===== config.mk =====
export PLATFORM = asap7
export DESIGN_NAME = shift_serdes
export DESIGN_NICKNAME = d
export VERILOG_FILES = /design/src/rtl/shift_serdes_pkg.sv /design/src/rtl/shift_serdes_tick.sv /design/src/rtl/shift_serdes.sv
export SDC_FILE = /design/constraint.sdc
export NUM_CORES = 1
export LEC_CHECK = 0
export ABC_CLOCK_PERIOD_IN_PS = 540
export BUFFER_PORTS_ARGS = -buffer_cell BUFx4_ASAP7_75t_R
export CORE_UTILIZATION = 55
export CORNER = BC
export CTS_BUF_LIST = BUFx2_ASAP7_75t_R
export CTS_CLUSTER_SIZE = 28
export DETAILED_ROUTE_END_ITERATION = 7
export MAX_ROUTING_LAYER = M5
export PLACE_DENSITY = 0.73
export SLEW_MARGIN = 30
export SYNTH_ARGS = -nofsm -noshare
export SYNTH_HDL_FRONTEND = slang
export SYNTH_SLANG_ARGS = --single-unit
export TNS_END_PERCENT = 30

===== constraint.sdc =====
# times in ps, capacitances in fF
create_clock -name clk -period 540 [get_ports clk]
set_input_delay 27 -clock clk [delete_from_list [all_inputs] [get_ports clk]]
set_output_delay 27 -clock clk [all_outputs]
set_load 1 [all_outputs]

===== src/rtl/shift_serdes_pkg.sv =====
// Shared types and constants for the shift_serdes full-duplex serialiser.
// Optional parity framing is enabled by defining SHIFT_SERDES_PARITY_EN.
package shift_serdes_pkg;

    typedef logic [1:0] state_t;

    localparam state_t ST_IDLE  = 2'd0;
    localparam state_t ST_SHIFT = 2'd1;
    localparam state_t ST_PAR   = 2'd2;
    localparam state_t ST_DONE  = 2'd3;

    // Sized for the largest supported word (32 bits) so every BITS setting fits.
    localparam int BITS_MAX = 32;
    localparam int CNT_W    = $clog2(BITS_MAX + 1);

    localparam logic Q_IDLE = 1'b1;

endpackage


===== src/rtl/shift_serdes_tick.sv =====
// Programmable bit-period divider: tick on the last cycle of each div+1 cycle period.
// Held at zero while clear is high so every frame starts on a fresh period.
module bit_tick_gen #(
    parameter int DIV_W = 4
) (
    input  logic             clk,
    input  logic             rst_n,
    input  logic             ena,
    input  logic             clear,
    input  logic [DIV_W-1:0] div,
    output logic             tick
);

    logic [DIV_W-1:0] r_cnt;

    assign tick = ena && !clear && (r_cnt == div);

    always_ff @(posedge clk or negedge rst_n) begin
        if (!rst_n) begin
            r_cnt <= '0;
        end else if (ena) begin
            if (clear || tick) begin
                r_cnt <= '0;
            end else begin
                r_cnt <= r_cnt + DIV_W'(1);
            end
        end
    end

endmodule


===== src/rtl/shift_serdes.sv =====
// Full-duplex parallel/serial shifter with programmable bit rate and bit order.
// Define SHIFT_SERDES_PARITY_EN to append an even-parity bit period to every frame.
module shift_serdes
    import shift_serdes_pkg::*;
#(
    parameter int BITS  = 8,
    parameter int DIV_W = 4
) (
    input  logic             clk,
    input  logic             rst_n,
    input  logic             ena,
    input  logic             load,
    input  logic [BITS-1:0]  d,
    input  logic             lsb_first,
    input  logic [DIV_W-1:0] div,
    input  logic             sin,
    output logic             q,
    output logic             busy,
    output logic             eos,
    output logic [BITS-1:0]  rx_data,
    output logic             rx_valid,
    output logic             rx_perr
);

    state_t           r_state;
    logic [BITS-1:0]  r_tx;
    logic [BITS-1:0]  r_rx;
    logic [BITS-1:0]  r_rx_data;
    logic             r_lsb;
    logic [DIV_W-1:0] r_div;
    logic [CNT_W-1:0] r_bit_cnt;

    logic             w_active;
    logic             w_tick;
    logic             w_last_bit;
    logic             w_tx_bit;
    logic             w_par_bit;
    logic [BITS-1:0]  w_rx_shift;

    assign w_active   = (r_state == ST_SHIFT) || (r_state == ST_PAR);
    assign w_last_bit = (r_bit_cnt == CNT_W'(BITS - 1));
    assign w_tx_bit   = r_lsb ? r_tx[0] : r_tx[BITS-1];
    // Received bits land so that the first one ends up where it was sent from.
    assign w_rx_shift = r_lsb ? {sin, r_rx[BITS-1:1]} : {r_rx[BITS-2:0], sin};

    bit_tick_gen #(
        .DIV_W (DIV_W)
    ) u_tick (
        .clk   (clk),
        .rst_n (rst_n),
        .ena   (ena),
        .clear (!w_active),
        .div   (r_div),
        .tick  (w_tick)
    );

`ifdef SHIFT_SERDES_PARITY_EN
    logic r_par;
    logic r_perr;

    assign w_par_bit = r_par;
    assign rx_perr   = r_perr;
`else
    assign w_par_bit = Q_IDLE;
    assign rx_perr   = 1'b0;
`endif

    always_ff @(posedge clk or negedge rst_n) begin
        if (!rst_n) begin
            r_state   <= ST_IDLE;
            r_tx      <= '0;
            r_rx      <= '0;
            r_rx_data <= '0;
            r_lsb     <= 1'b0;
            r_div     <= '0;
            r_bit_cnt <= '0;
`ifdef SHIFT_SERDES_PARITY_EN
            r_par     <= 1'b0;
            r_perr    <= 1'b0;
`endif
        end else if (ena) begin
            case (r_state)
                ST_IDLE, ST_DONE: begin
                    if (load) begin
                        r_state   <= ST_SHIFT;
                        r_tx      <= d;
                        r_rx      <= '0;
                        r_lsb     <= lsb_first;
                        r_div     <= div;
                        r_bit_cnt <= '0;
`ifdef SHIFT_SERDES_PARITY_EN
                        r_par     <= ^d;
`endif
                    end else begin
                        r_state <= ST_IDLE;
                    end
                end
                ST_SHIFT: begin
                    if (w_tick) begin
                        r_rx      <= w_rx_shift;
                        r_tx      <= r_lsb ? (r_tx >> 1) : (r_tx << 1);
                        r_bit_cnt <= r_bit_cnt + CNT_W'(1);
                        if (w_last_bit) begin
`ifdef SHIFT_SERDES_PARITY_EN
                            r_state   <= ST_PAR;
`else
                            r_state   <= ST_DONE;
                            r_rx_data <= w_rx_shift;
`endif
                        end
                    end
                end
                ST_PAR: begin
`ifdef SHIFT_SERDES_PARITY_EN
                    if (w_tick) begin
                        r_state   <= ST_DONE;
                        r_rx_data <= r_rx;
                        r_perr    <= sin ^ (^r_rx);
                    end
`else
                    r_state <= ST_IDLE;
`endif
                end
                default: r_state <= ST_IDLE;
            endcase
        end
    end

    assign busy     = w_active;
    assign eos      = (r_state == ST_DONE);
    assign rx_valid = (r_state == ST_DONE);
    assign rx_data  = r_rx_data;
    assign q        = (r_state == ST_SHIFT) ? w_tx_bit :
                      (r_state == ST_PAR)   ? w_par_bit : Q_IDLE;

endmodule


After elaboration in Yosys (flattened, before gate mapping). Cells that the tools add are included.

$add $sub $neg: 2. Multiply operators: 0. Div/mod/pow operators: 0. Magnitude comparators: 0. Equality and inequality tests: 8. Shifts and indexed selects: 0. Multiplexer cells: 18. Bitwise logic cells: 0. Reduce and logical (&&, ||, !) cells: 12.

Operators with widths (number): 8-bit two-way mux (6); 8-bit one-hot mux with 2 select lines (2); 6-bit two-way mux (2); 6-bit one-hot mux with 2 select lines (1); 4-bit AND reduction (2); 6-bit by 1-bit adder with 6-bit output, second input constant (1); 6-bit by 3-bit == test with 1-bit output, second input constant (1); 2-bit one-hot mux with 3 select lines (1); 3-bit AND reduction (2); 4-bit by 1-bit adder with 4-bit output, second input constant (1); 2-bit == test, second input constant (2); 4-bit == test (1); 2-bit two-way mux (2); 4-bit two-way mux (1); 2-bit inequality test, second input constant (2); 1-bit two-way mux (3); 2-bit by 1-bit == test with 1-bit output, second input constant (1); 1-bit logical AND (2); 2-bit logical NOT (1); 1-bit logical OR (2); 2-bit by 1-bit inequality test with 1-bit output, second input constant (1); 2-bit nonzero test (1); 2-bit OR reduction (1); 1-bit logical NOT (1).

Register bits: 41. Bits in latches: 0. Memory bits (writable): 0. Bits in read-only memories: 0. Output and inout port bits: 13. Logic and storage cells: 48. Memories: 0.

Longest topological paths before layout. Gate-level depths: netlist (run 1).

Word-level depth: 6. Depth in mapped cells: 8.

Modules after synthesis. A second synthesis (run 1) with hierarchy kept.

Cell total of the unflattened synthesis: 250. Area, all modules: 35.225 um^2.

Modules (own cells, without submodules): shift_serdes (instances 1, cells an instance 226, area each 31.464 um^2); bit_tick_gen (instances 1, cells an instance 24, area each 3.762 um^2).

Worst setup path before layout (run 1). OpenSTA, ideal clock, no wires.

Kind: register to register. Start point: reg r_state[1]. End point: reg r_bit_cnt[3]. Library setup time: 14.6 ps. Arrival: 190.1 ps. Required time: 525.4 ps. Path slack: 335.3 ps. Stages on the path, launching flop included: 9. Buffers on the path: 2. Clock period less this slack: 204.7 ps. Cell sequence: DFFASRHQNx1 -> BUFx6f -> XNOR2x1 -> INVx4 -> AND2x4 -> AND4x2 -> OR2x2 -> BUFx3 -> AO21x2.

Word-level cells in the longest chain between the ends: 6. Elaborated cells between the ends (all ways): 13. Those cells by class: eq/ne (5); mux (1); reduce/logical (7).

Ends and longest elaborated chain: start, declared (line shift_serdes.sv:25) `state_t r_state;`; start signal, assigned (line shift_serdes.sv:70) `r_state <= ST_IDLE;`; start signal, assigned (line shift_serdes.sv:85) `r_state <= ST_SHIFT;`; start signal, assigned (line shift_serdes.sv:95) `r_state <= ST_IDLE;`; 2-bit by 1-bit == test with 1-bit output or 2-bit == test (tied branches) (line shift_serdes.sv:40) `assign w_active = (r_state == ST_SHIFT) || (r_state == ST_PAR);`; 1-bit logical OR (*) (line shift_serdes.sv:40); via busy (line shift_serdes.sv:18) `output logic busy,`; 1-bit logical AND (*) (2 in series) (line shift_serdes_tick.sv:16) `assign tick = ena && !clear && (r_cnt == div);`; 2-bit by 1-bit inequality test with 1-bit output (no source line) (*); 4-bit AND reduction (no source line) (*); end signal, assigned (line shift_serdes.sv:102) `r_bit_cnt <= r_bit_cnt + CNT_W'(1);`; end, declared (line shift_serdes.sv:31) `logic [CNT_W-1:0] r_bit_cnt;`.

Mark *: on every way through the listed nets, which the timed path passes. The rest lies on a longest branch. A chain may end at the register's enable or synchronous reset.

Final worst setup path (run 1).
Start point: reg r_lsb. End point: out q.

Word-level cells in the longest chain between the ends: 2.

Ends and longest elaborated chain: start, declared (line shift_serdes.sv:29) `logic r_lsb;`; start signal, assigned (line shift_serdes.sv:88) `r_lsb <= lsb_first;`; 1-bit two-way mux (line shift_serdes.sv:42) `assign w_tx_bit = r_lsb ? r_tx[0] : r_tx[BITS-1];`; 1-bit two-way mux (line shift_serdes.sv:133) `assign q = (r_state == ST_SHIFT) ? w_tx_bit :`; end, declared (line shift_serdes.sv:17) `output logic q,`.

Every way passes these cells.

==> results of run 1 <==
worst max path at each step:
| stage | end | depth (start not counted) | slack (ps) |
|---|---|---|---|
| 2_1_floorplan | r_bit_cnt[3] | 8 | 335 |
| 5_1_grt | q | 4 | 250 |
| 6_report | q | 4 | 259 |
| 3_5_place_dp | r_rx[5] | 4 | 284 |
| 3_3_place_gp | r_rx[6] | 4 | 287 |
| 4_1_cts | q | 4 | 261 |
state kept, by name, indices dropped and copies added (netlist names):
register	flops
r_rx	8
r_div	4
r_state	2
u_tick.r_cnt	4
rx_data	8
r_tx	8
r_bit_cnt	6
r_lsb	1
worst max-delay path: cells and delay by family, from the launching register on:
family | cells | cell delay (ps)
DFF | 1 | 111
buffers and inverters | 2 | 62
AOI/OAI and AO/OA | 1 | 26
and+or+nand+nor | 1 | 8
cells in the final DEF (no fill, tap or decap), drive strengths merged:
cell type	instances
AND3	16
NOR2	11
OR3	11
BUF	40
AO211	1
OAI22	4
OAI21	7
TIELO	1
OA211	7
NAND2	19
INV	32
XOR2	3
AOI211	1
OR4	2
AO32	5
DFFASRHQN	41
AND2	8
OA21	16
AO21	27
AOI21	6
OR2	3
XNOR2	3
TIEHI	41
AND4	2
stage by stage:
step | setup slack [ps] | hold WS (ps)
after global placement | 287 | 38.7
after CTS | 261 | 2.02
final | 259 | 2.26
after global routing | 250 | 0.501
after floorplan | 335 | 10.1
after detailed placement | 284 | 39.6
layer usage:
metal	vias up	global-route usage [%]	part of all wire, %
M2	1251	16.7	38
M7	-	-	0
M3	101	15.5	51
M1	893	-	-
M5	0	2.33	3.2
M6	0	-	0
M4	23	1.98	8.0
power breakdown:
part           internal, mW  total, mW  switching (mW)
sequential            0.161      0.206          0.0443
combinational         0.123      0.211          0.0882
clock                0.0156     0.0510          0.0354
cells by family (layout without fill, tap and decap cells):
family | count (synthesis) | in the layout | synth area share [%]
AOI/OAI and AO/OA | 74 | 74 | 23.3
xor gates and xnor gates | 6 | 6 | 2.87
buffers and inverters | 49 | 72 | 8.90
DFF | 41 | 41 | 45.6
other | 2 | 42 | 0.257
and+or+nand+nor | 72 | 72 | 19.0
final cells by class:
| cell class | instances | area share [%] |
|---|---|---|
| clock buffers | 6 | 1.10 |
| clock inverters | 1 | 0.147 |
| inverters | 31 | 3.53 |
| multi-input cells | 152 | 38.9 |
| flip-flops and latches | 41 | 39.2 |
| well taps | 56 | 4.12 |
| tie cells | 42 | 4.63 |
| repair buffers | 34 | 8.39 |
timing repair:
item,CTS,global route
endpoints found under the hold margin,16,3
resized for setup,0,0
hold buffers,2,3
==> metrics.md, run 1 <==
| Metric | Value |
|---|---|
| Outcome | `completed` |
| Gpl congestion | `0.553` |
| Die X | `9.87 um` |
| Synth cell count leaders | `DFFASRHQNx1, INVx1, AO21x1` |
| # fillers | `335` |
| Dpl cell area | `38.8 sq um` |
| Synth area leader | `DFFASRHQNx1` |
| CTS tree | `done` |
| DR vias | `2268` |
| M2 wire length | `213 um` |
| Initial Util | `57.6%` |
| H-tree depth | `2` |
| Max Clk Rate | `3560 MHz` |
| Synth Instances | `244` |
| Pin count of the biggest net entering global routing | `42` |
| FFs w/ async S/R, synth | `100%` |
| Area Growth Syn to Fin | `16.3%` |
| Placed Cells incl. Taps | `351` |
| FF+latch area | `15.5 sq um` |
| R2R depth | `4` |
| Via density | `6.25` |
| Synth unique cells | `32` |
| Wire per inst | `1.55 um` |
| Yosys top cell area share | `45.6%` |
| DRC | `0` |
| Worst vdd ir | `2.44 mV` |
| Root Driver | `BUFx2` |
| RSZ-0062 raised after global routing | `false` |
| M3 Routed Length | `288 um` |
| TritonRoute pass-1 iters | `3` |
| Hold path cells | `2` |
| First-pass GRT wire length | `952 um` |
| Worst EP required | `513 ps` |
| Final Critical Period | `281 ps` |
| CTS Sinks | `41` |
| Layout cell share with drive strength beyond 1 | `28.3%` |
| Worst min path class | `primary input to flop` |
| Power density of the placed cells | `11800 mW/mm^2` |
| Total power | `0.468 mW` |
| Total Neg Setup Slack | `0 ps` |
| CP arrival | `254 ps` |
| Most frequently used flop master after synthesis | `DFFASRHQNx1` |
| Grt ovf | `0` |
| Layout Skew | `4.42 ps` |
| Clock Latency Late Sink | `40 ps` |
| Max_slew headroom | `47.9%` |
| Slowest stage cell, crit path | `DFFASRHQNx1` |
| Final wirelength | `564 um` |
| CP Launch Point | `r_lsb` |
| Final Util | `67.0%` |
| # diodes | `0` |
| Num CTS Buffers | `5` |
| All-Layer GR Usage | `9.75%` |
| Flip-flop and latch count after synthesis | `41` |
| CP peak stage delay | `111 ps` |
| Number of nets still failing antenna checks after routing | `0` |
| Worst-path clk slew | `27 ps` |
| R2R Path End | `r_rx[5]` |
| Vias in the first global route | `2147` |
| Reg2Reg Setup Slack | `278 ps` |
| Period utilization | `52.0%` |
| Max-slew violations | `0` |
| Multi-input gate area | `15.4 sq um` |
| Seq/Total Area, Yosys | `45.6%` |
| WHS Endpoint | `r_lsb` |
| M4 wire length | `45 um` |
| R2r startpoint | `r_state[1]` |
| Final setup fails | `0` |
| Leakage power | `20.9 nW` |
| Die area | `97.4 sq um` |
| MaxCap Viol Count | `0` |
| Core area | `59.2 sq um` |
| Port buffer count | `29` |
| Number of DRC markers in iteration 0 | `54` |
| Count leader, synth | `DFFASRHQNx1` |
| Crit Path Category | `flop to output pin` |
| Final-stage net count | `325` |
| Die Ht | `9.87 um` |
| Post-CTS Setup Bufs | `0` |
| Crit-path cells | `INVx1 -> AO21x1 -> NAND2x1 -> BUFx4` |
| Crit end category | `output pin` |
| Max FO, Critical Path | `28` |
| Mapped cell area | `34.1 sq um` |
| YS warnings | `1` |
| Design Area, Final | `39.6 sq um` |
| Post-DP HPWL | `411 um` |
| Top post-synthesis cells by area | `DFFASRHQNx1, AO21x1, NAND2x1` |
| Hold Vio Cnt, Final | `0` |
| Ports | `31` |
| Critical path launch point type | `flop` |
| Worst slew pin tran | `167 ps` |
| HP Start | `lsb_first` |
| Worst-case clock buffer depth | `2` |
| Finished Layout Cells | `363` |
| Row count | `28` |
| Syn avg cell area | `0.140 sq um` |
Note: power is estimated with default switching activity, not from simulation.
==> run 2: changes to the inputs <==
--- a/config.mk
+++ b/config.mk
@@ -5,7 +5,7 @@
 export SDC_FILE = /design/constraint.sdc
 export NUM_CORES = 1
 export LEC_CHECK = 0
-export ABC_CLOCK_PERIOD_IN_PS = 540
+export ABC_CLOCK_PERIOD_IN_PS = 270
 export BUFFER_PORTS_ARGS = -buffer_cell BUFx4_ASAP7_75t_R
 export CORE_UTILIZATION = 55
 export CORNER = BC
==> constraint.sdc (replaced) <==
# times in ps, capacitances in fF
create_clock -name clk -period 270 [get_ports clk]
set_input_delay 13.5 -clock clk [delete_from_list [all_inputs] [get_ports clk]]
set_output_delay 13.5 -clock clk [all_outputs]
set_load 1 [all_outputs]
==> metrics.md, run 2 (synthesis results as in run 1) <==
| Metric | Value |
|---|---|
| DR vias | `2406 (+6.1%)` |
| Placed Cells incl. Taps | `357 (+1.7%)` |
| Reg2Reg Setup Slack | `44 ps (-234 ps)` |
| Design Area, Final | `41.0 sq um (+3.3%)` |
| Critical path launch point type | `flop` |
| Crit end category | `flop` |
| Max_slew headroom | `65.4% (+18 points)` |
| Max Clk Rate | `4420 MHz` |
| R2r startpoint | `r_state[0]` |
| Via density | `6.33 (+1.3%)` |
| CTS Sinks | `41 (unchanged)` |
| Dpl cell area | `39.3 sq um (+1.4%)` |
| Finished Layout Cells | `380 (+4.7%)` |
| R2R depth | `7 (+3)` |
| Outcome | `completed` |
| Number of DRC markers in iteration 0 | `56 (+3.7%)` |
| Core area | `59.2 sq um (unchanged)` |
| Leakage power | `22.1 nW (+5.5%)` |
| Final setup fails | `0 (unchanged)` |
| Final Util | `69.2% (+2.2 points)` |
| Logic gate share of total power | `46.0% (+0.9 points)` |
| Row count | `28 (unchanged)` |
| Layout Skew | `3.91 ps (-0.507 ps)` |
| CTS-repair resized insts | `0 (unchanged)` |
| Worst slew pin tran | `111 ps (-56.0 ps)` |
| Clock Latency Late Sink | `39 ps (about the same)` |
| Net Switching | `0.340 mW (+100%)` |
| Worst min path class | `primary input to flop` |
| Total Neg Setup Slack | `0 ps (unchanged)` |
| Period utilization | `83.7%` |
| TritonRoute pass-1 iters | `5 (+2)` |
| # fillers | `300 (-10%)` |
| Number of nets still failing antenna checks after routing | `0 (unchanged)` |
| DRC | `0 (unchanged)` |
| Die area | `97.4 sq um (unchanged)` |
| Die Ht | `9.87 um (unchanged)` |
| Power density of the placed cells | `23000 mW/mm^2 (+95%)` |
| CTS tree | `done` |
| Wire per inst | `1.61 um (+3.7%)` |
| Final Critical Period | `226 ps` |
| Port buffer count | `29 (unchanged)` |
| Net Sw Frac | `36.0% (+0.16 points)` |
| Gpl congestion | `0.564 (+1.9%)` |
| Sequential power share | `43.2% (-0.8 points)` |
| Num CTS Buffers | `5 (unchanged)` |
| Initial Util | `57.6% (unchanged)` |
| Final wirelength | `612 um (+8.5%)` |
| # diodes | `0 (unchanged)` |
| Worst EP required | `296 ps (-217 ps)` |
| Hold Vio Cnt, Final | `0 (unchanged)` |
| Clock share of power | `10.8% (about the same)` |
| Worst-case clock buffer depth | `2 (unchanged)` |
| Crit Path Category | `flop to flop` |
| Grt ovf | `0 (unchanged)` |
| HP Start | `load` |
| Hold path cells | `3 (+1)` |
| R2R Path End | `r_tx[1]` |
| Post-CTS Setup Bufs | `0 (unchanged)` |
| Post-CTS Hold Buffers | `15 (+13)` |
| All-Layer GR Usage | `10.6% (+0.88 points)` |
| Layout cell share with drive strength beyond 1 | `32.1% (+3.8 points)` |
| Worst-path clk slew | `26 ps (about the same)` |
| Max FO, Critical Path | `15 (-46%)` |
| Int Pwr | `0.603 mW (+100%)` |
| Root Driver | `BUFx2` |
| Max-slew violations | `0 (unchanged)` |
| Pin count of the biggest net entering global routing | `35 (-17%)` |
| MaxCap Viol Count | `0 (unchanged)` |
| RSZ-0062 raised after global routing | `false` |
| Final-stage net count | `342 (+5.2%)` |
| Area Growth Syn to Fin | `20.2%` |
| Worst vdd ir | `4.50 mV (+84%)` |
| WHS Endpoint | `r_state[0]` |
| Post-DP HPWL | `425 um (+3.3%)` |
| Vias in the first global route | `2232 (+4.0%)` |
| H-tree depth | `2 (unchanged)` |
| CP arrival | `252 ps (about the same)` |
| Most frequent cells in the layout | `DFFASRHQNx1, TIEHIx1, INVx1` |
| Die X | `9.87 um (unchanged)` |
| First-pass GRT wire length | `1040 um (+8.8%)` |
| Ports | `31 (unchanged)` |
==> run 2: per-layer routing <==
layer | global-route usage, % | part of all wire, % | routed length [um]
M7 | - | 0 | 0
M6 | - | 0 | 0
M5 | 2.58 | 2.9 | 18
M4 | 2.40 | 8.2 | 50
M3 | 16.7 | 53 | 323
M2 | 18.2 | 36 | 219
==> run 2: metrics by stage <==
step                hold WS [ps]  setup WS, ps  total power [mW]
finish                      4.76          43.9             0.943
CTS                         1.22          45.8             0.941
detailed placement          29.6          50.9             0.839
floorplan                  -3.40          65.3             0.798
global placement            29.3          52.7             0.834
global route                2.64          39.5             0.973
==> run 2: critical path: stages (launching register included) <==
cell and delay (ps):
DFFASRHQNx1 55, XNOR2x1 28, INVx4 10, AND2x4 14, AND4x2 46, BUFx3 27
OR3x1 14, OA21x2 16
==> run 2: cell type report <==
class,count,area (sq um),share of cell area [%]
well taps,56,1.63,3.99
multi-input cells,152,15.4,37.6
repair buffers,51,4.65,11.4
clock inverters,1,0.0583,0.142
flip-flops and latches,41,15.5,37.9
tie cells,42,1.84,4.48
clock buffers,6,0.437,1.07
inverters,31,1.40,3.42
==> run 2: how the worst max path moves through the flow <==
stage,from,to,cells after the start
after floorplan,r_state[1],r_bit_cnt[3],8
after global placement,r_state[0],r_tx[4],7
after detailed placement,r_state[0],r_tx[7],7
after CTS,r_state[0],r_tx[2],7
after global routing,r_state[0],r_tx[6],7
final,r_state[0],r_tx[1],7
==> run 2: power by group through the flow <==
stage / logic (mW) / registers [mW] / clock network [mW]
floorplan: 0.405 / 0.393 / 0
global placement: 0.422 / 0.412 / 0
detailed placement: 0.425 / 0.414 / 0
CTS: 0.432 / 0.407 / 0.103
global route: 0.451 / 0.413 / 0.110
finish: 0.434 / 0.407 / 0.102
==> run 3: changes to the inputs <==
--- a/config.mk
+++ b/config.mk
@@ -5,7 +5,8 @@
 export SDC_FILE = /design/constraint.sdc
 export NUM_CORES = 1
 export LEC_CHECK = 0
-export ABC_CLOCK_PERIOD_IN_PS = 270
+export ABC_AREA = 1
+export ABC_CLOCK_PERIOD_IN_PS = 230
 export BUFFER_PORTS_ARGS = -buffer_cell BUFx4_ASAP7_75t_R
 export CORE_UTILIZATION = 55
 export CORNER = BC
==> constraint.sdc (replaced) <==
# times in ps, capacitances in fF
create_clock -name clk -period 230 [get_ports clk]
set_input_delay 11.5 -clock clk [delete_from_list [all_inputs] [get_ports clk]]
set_output_delay 11.5 -clock clk [all_outputs]
set_load 1 [all_outputs]
==> metrics.md, run 3 <==
| Metric | Value |
|---|---|
| Outcome | `completed` |
| Worst EP required | `219 ps (-78 ps)` |
| CP dominant cell by count | `AO21x1` |
| Synth Instances | `290 (+19%)` |
| Grt ovf | `0 (unchanged)` |
| Final Critical Period | `222 ps` |
| Max-slew violations | `0 (unchanged)` |
| RSZ-0062 raised after global routing | `false` |
| Crit end category | `output pin` |
| H-tree depth | `2 (unchanged)` |
| Core area | `72.3 sq um (+22%)` |
| CP peak stage delay | `61 ps (+7 ps)` |
| MaxCap Viol Count | `0 (unchanged)` |
| CP bufs+invs | `3 (+1)` |
| Crit-path cells | `INVx3 -> NAND2x2 -> BUFx3 -> AO21x1 -> AO21x1 -> BUFx4` |
| Adder-cell area share of the yosys netlist | `0% (unchanged)` |
| Mapped cell area | `41.3 sq um (+21%)` |
| Syn avg cell area | `0.142 sq um (+2.0%)` |
| Power density of the placed cells | `25900 mW/mm^2 (+12%)` |
| Final wirelength | `644 um (+5.2%)` |
| First-pass GRT wire length | `1110 um (+7.5%)` |
| Final Util | `66.9% (-2.3 points)` |
| Synth cell count leaders | `DFFASRHQNx1, INVx1, NAND2x1` |
| Num CTS Buffers | `5 (unchanged)` |
| Layout cell share with drive strength beyond 1 | `30.9% (-1.2 points)` |
| Max Clk Rate | `4500 MHz` |
| CTS Sinks | `41 (unchanged)` |
| Die area | `114 sq um (+17%)` |
| Root Driver | `BUFx2` |
| Crit Path Category | `flop to output pin` |
| Synth unique cells | `23 (-28%)` |
| Worst-case clock buffer depth | `2 (unchanged)` |
| Total Neg Setup Slack | `0 ps (unchanged)` |
| # diodes | `0 (unchanged)` |
| Most frequent cells in the layout | `DFFASRHQNx1, TIEHIx1, INVx1` |
| Flip-flop and latch count after synthesis | `41 (unchanged)` |
| Die X | `10.7 um (+8.1%)` |
| YS warnings | `1 (unchanged)` |
| Clock Latency Late Sink | `40 ps (about the same)` |
| CP arrival | `211 ps (-42 ps)` |
| Hold Vio Cnt, Final | `0 (unchanged)` |
| Worst vdd ir | `5.37 mV (+19%)` |
| Vias in the first global route | `2507 (+12%)` |
| Via density | `5.99 (-5.4%)` |
| Final setup fails | `0 (unchanged)` |
| FFs w/ async S/R, synth | `100% (unchanged)` |
| Post-DP HPWL | `469 um (+10%)` |
| DR vias | `2600 (+8.1%)` |
| R2R Path End | `r_tx[4]` |
| Die Ht | `10.7 um (+8.1%)` |
| All-Layer GR Usage | `9.94% (-0.70 points)` |
| DRC | `0 (unchanged)` |
| Max_slew headroom | `58.3% (-7.1 points)` |
| Placed Cells incl. Taps | `413 (+16%)` |
| Row count | `31 (+11%)` |
| Area share of and/or/nand/nor cells after synthesis | `32.4% (+13 points)` |
| Worst min path class | `primary input to flop` |
| Critical path launch point type | `flop` |
| Leakage power | `24.4 nW (+10%)` |
| Max FO, Critical Path | `12 (-3)` |
| Compound-gate portion of the synthesized area | `17.3% (-6.0 points)` |
| Period utilization | `96.6%` |
| Yosys top cell area share | `37.6% (-8.0 points)` |
| Final-stage net count | `389 (+14%)` |
| Area Growth Syn to Fin | `17.1%` |
| M3 Routed Length | `334 um (+3.4%)` |
| Finished Layout Cells | `434 (+14%)` |
| Hold path cells | `4 (+1)` |
| Synth area leader | `DFFASRHQNx1` |
| R2r startpoint | `r_state[0]` |
| Reg2Reg Setup Slack | `19 ps (-25 ps)` |
| Count leader, synth | `DFFASRHQNx1` |
| Slowest stage cell, crit path | `DFFASRHQNx1` |
| Number of nets still failing antenna checks after routing | `0 (unchanged)` |
| Pin count of the biggest net entering global routing | `42 (+20%)` |
| HP Start | `d[2]` |
| WHS Endpoint | `r_tx[2]` |
| Worst-path clk slew | `28 ps (about the same)` |
| Most frequently used flop master after synthesis | `DFFASRHQNx1` |
| R2R depth | `8 (+1)` |
| Worst slew pin tran | `133 ps (+22.6 ps)` |
| Critical path's top delay family | `flip-flops` |
| TritonRoute pass-1 iters | `2 (-3)` |
| # fillers | `404 (+35%)` |
| Port buffer count | `29 (unchanged)` |
| CTS tree | `done` |
| M2 wire length | `251 um (+15%)` |
| M4 wire length | `40 um (-20%)` |
| Number of DRC markers in iteration 0 | `36 (-36%)` |
| Largest family of logic cells by synthesized area | `simple AND/OR/NAND/NOR gates` |
| Gpl congestion | `0.554 (-1.7%)` |
| Initial Util | `57.1% (-0.44 points)` |
| Seq/Total Area, Yosys | `37.6% (-8.0 points)` |
| Post-synthesis xor/xnor area fraction | `3.88% (+1.0 points)` |
| Wire per inst | `1.48 um (-7.9%)` |
| Layout Skew | `3.33 ps (-0.584 ps)` |
| Ports | `31 (unchanged)` |
| Top post-synthesis cells by area | `DFFASRHQNx1, NAND2x2, NAND3x1` |
==> run 3: cell types whose count changed in the layout (fill, tap and decap cells not counted), sizes merged, moves of 6 or more <==
cell   before  now
OA21       16    3
NOR2       11   34
NAND2      19   52
OR3        11    0
NAND3       0   19
OA211       7    0
OA22        0    6
INV        32   39
OAI21       7   25
AND3       16    7
==> run 3: worst max-delay path by stage <==
stage,start,end,slack (ps),cells after the start
finish,r_state[0],q,8,6
global route,r_state[0],q,0.4,6
CTS,r_state[0],q,7,6
detailed placement,r_state[0],r_tx[2],34,8
global placement,r_state[0],r_tx[5],37,8
floorplan,r_state[0],r_bit_cnt[2],35,8
==> run 3: kinds of logic after synthesis <==
group | count (synthesis)
xor gates and xnor gates | 10
DFF | 41
and+or+nand+nor | 117
AOI/OAI and AO/OA | 66
other | 2
buffers and inverters | 54
==> run 3: where the power goes <==
group	switching (mW)	internal, mW
clock	0.0903	0.0390
sequential	0.0623	0.290
combinational	0.459	0.312
total	0.611	0.641
==> run 3: area by class of cell <==
type                            instances  area, sq um  area share, %
Timing Repair Buffer                   51         4.81           9.95
Tie cell                               42         1.84           3.80
Clock buffer                            6        0.437          0.904
Clock inverter                          2        0.131          0.271
Sequential cell                        41         15.5           32.1
Inverter                               37         1.68           3.47
Multi-Input combinational cell        193         22.1           45.8
Tap cell                               62         1.81           3.74
==> run 3: timing repair <==
| item | 4_1_cts | 5_1_grt |
|---|---|---|
| hold buffers | 12 | 1 |
| resized for setup | 0 | 0 |
| setup buffers | 0 | 0 |
| endpoints found under the hold margin | 46 | 1 |
| setup endpoints to repair | 0 | 0 |
==> run 3: per-layer routing <==
layer  global-route usage [%]  share of wire (%)
M7                          -                  0
M6                          -                  0
M5                       1.95                2.8
M4                       2.24                6.2
M3                       16.2                 52
M2                       16.6                 39
==> run 3: stage by stage <==
| stage | setup WS (ps) | hold slack (ps) | cell area [sq um] | total power, mW |
|---|---|---|---|---|
| 2_1_floorplan | 35.2 | -5.40 | 43.1 | 1.07 |
| 3_3_place_gp | 36.8 | 27.7 | 46.9 | 1.12 |
| 3_5_place_dp | 34.0 | 26.4 | 46.9 | 1.13 |
| 4_1_cts | 7.28 | 0.812 | 48.3 | 1.26 |
| 5_1_grt | 0.387 | 0.270 | 48.4 | 1.30 |
| 6_report | 7.79 | 2.34 | 48.4 | 1.25 |
==> run 3: worst register-to-register path: cells and delay by family, from the launching register on <==
family	cells	stage delay, ps
simple gates	3	59
flops	1	61
compound gates	2	26
buf+inv	3	53
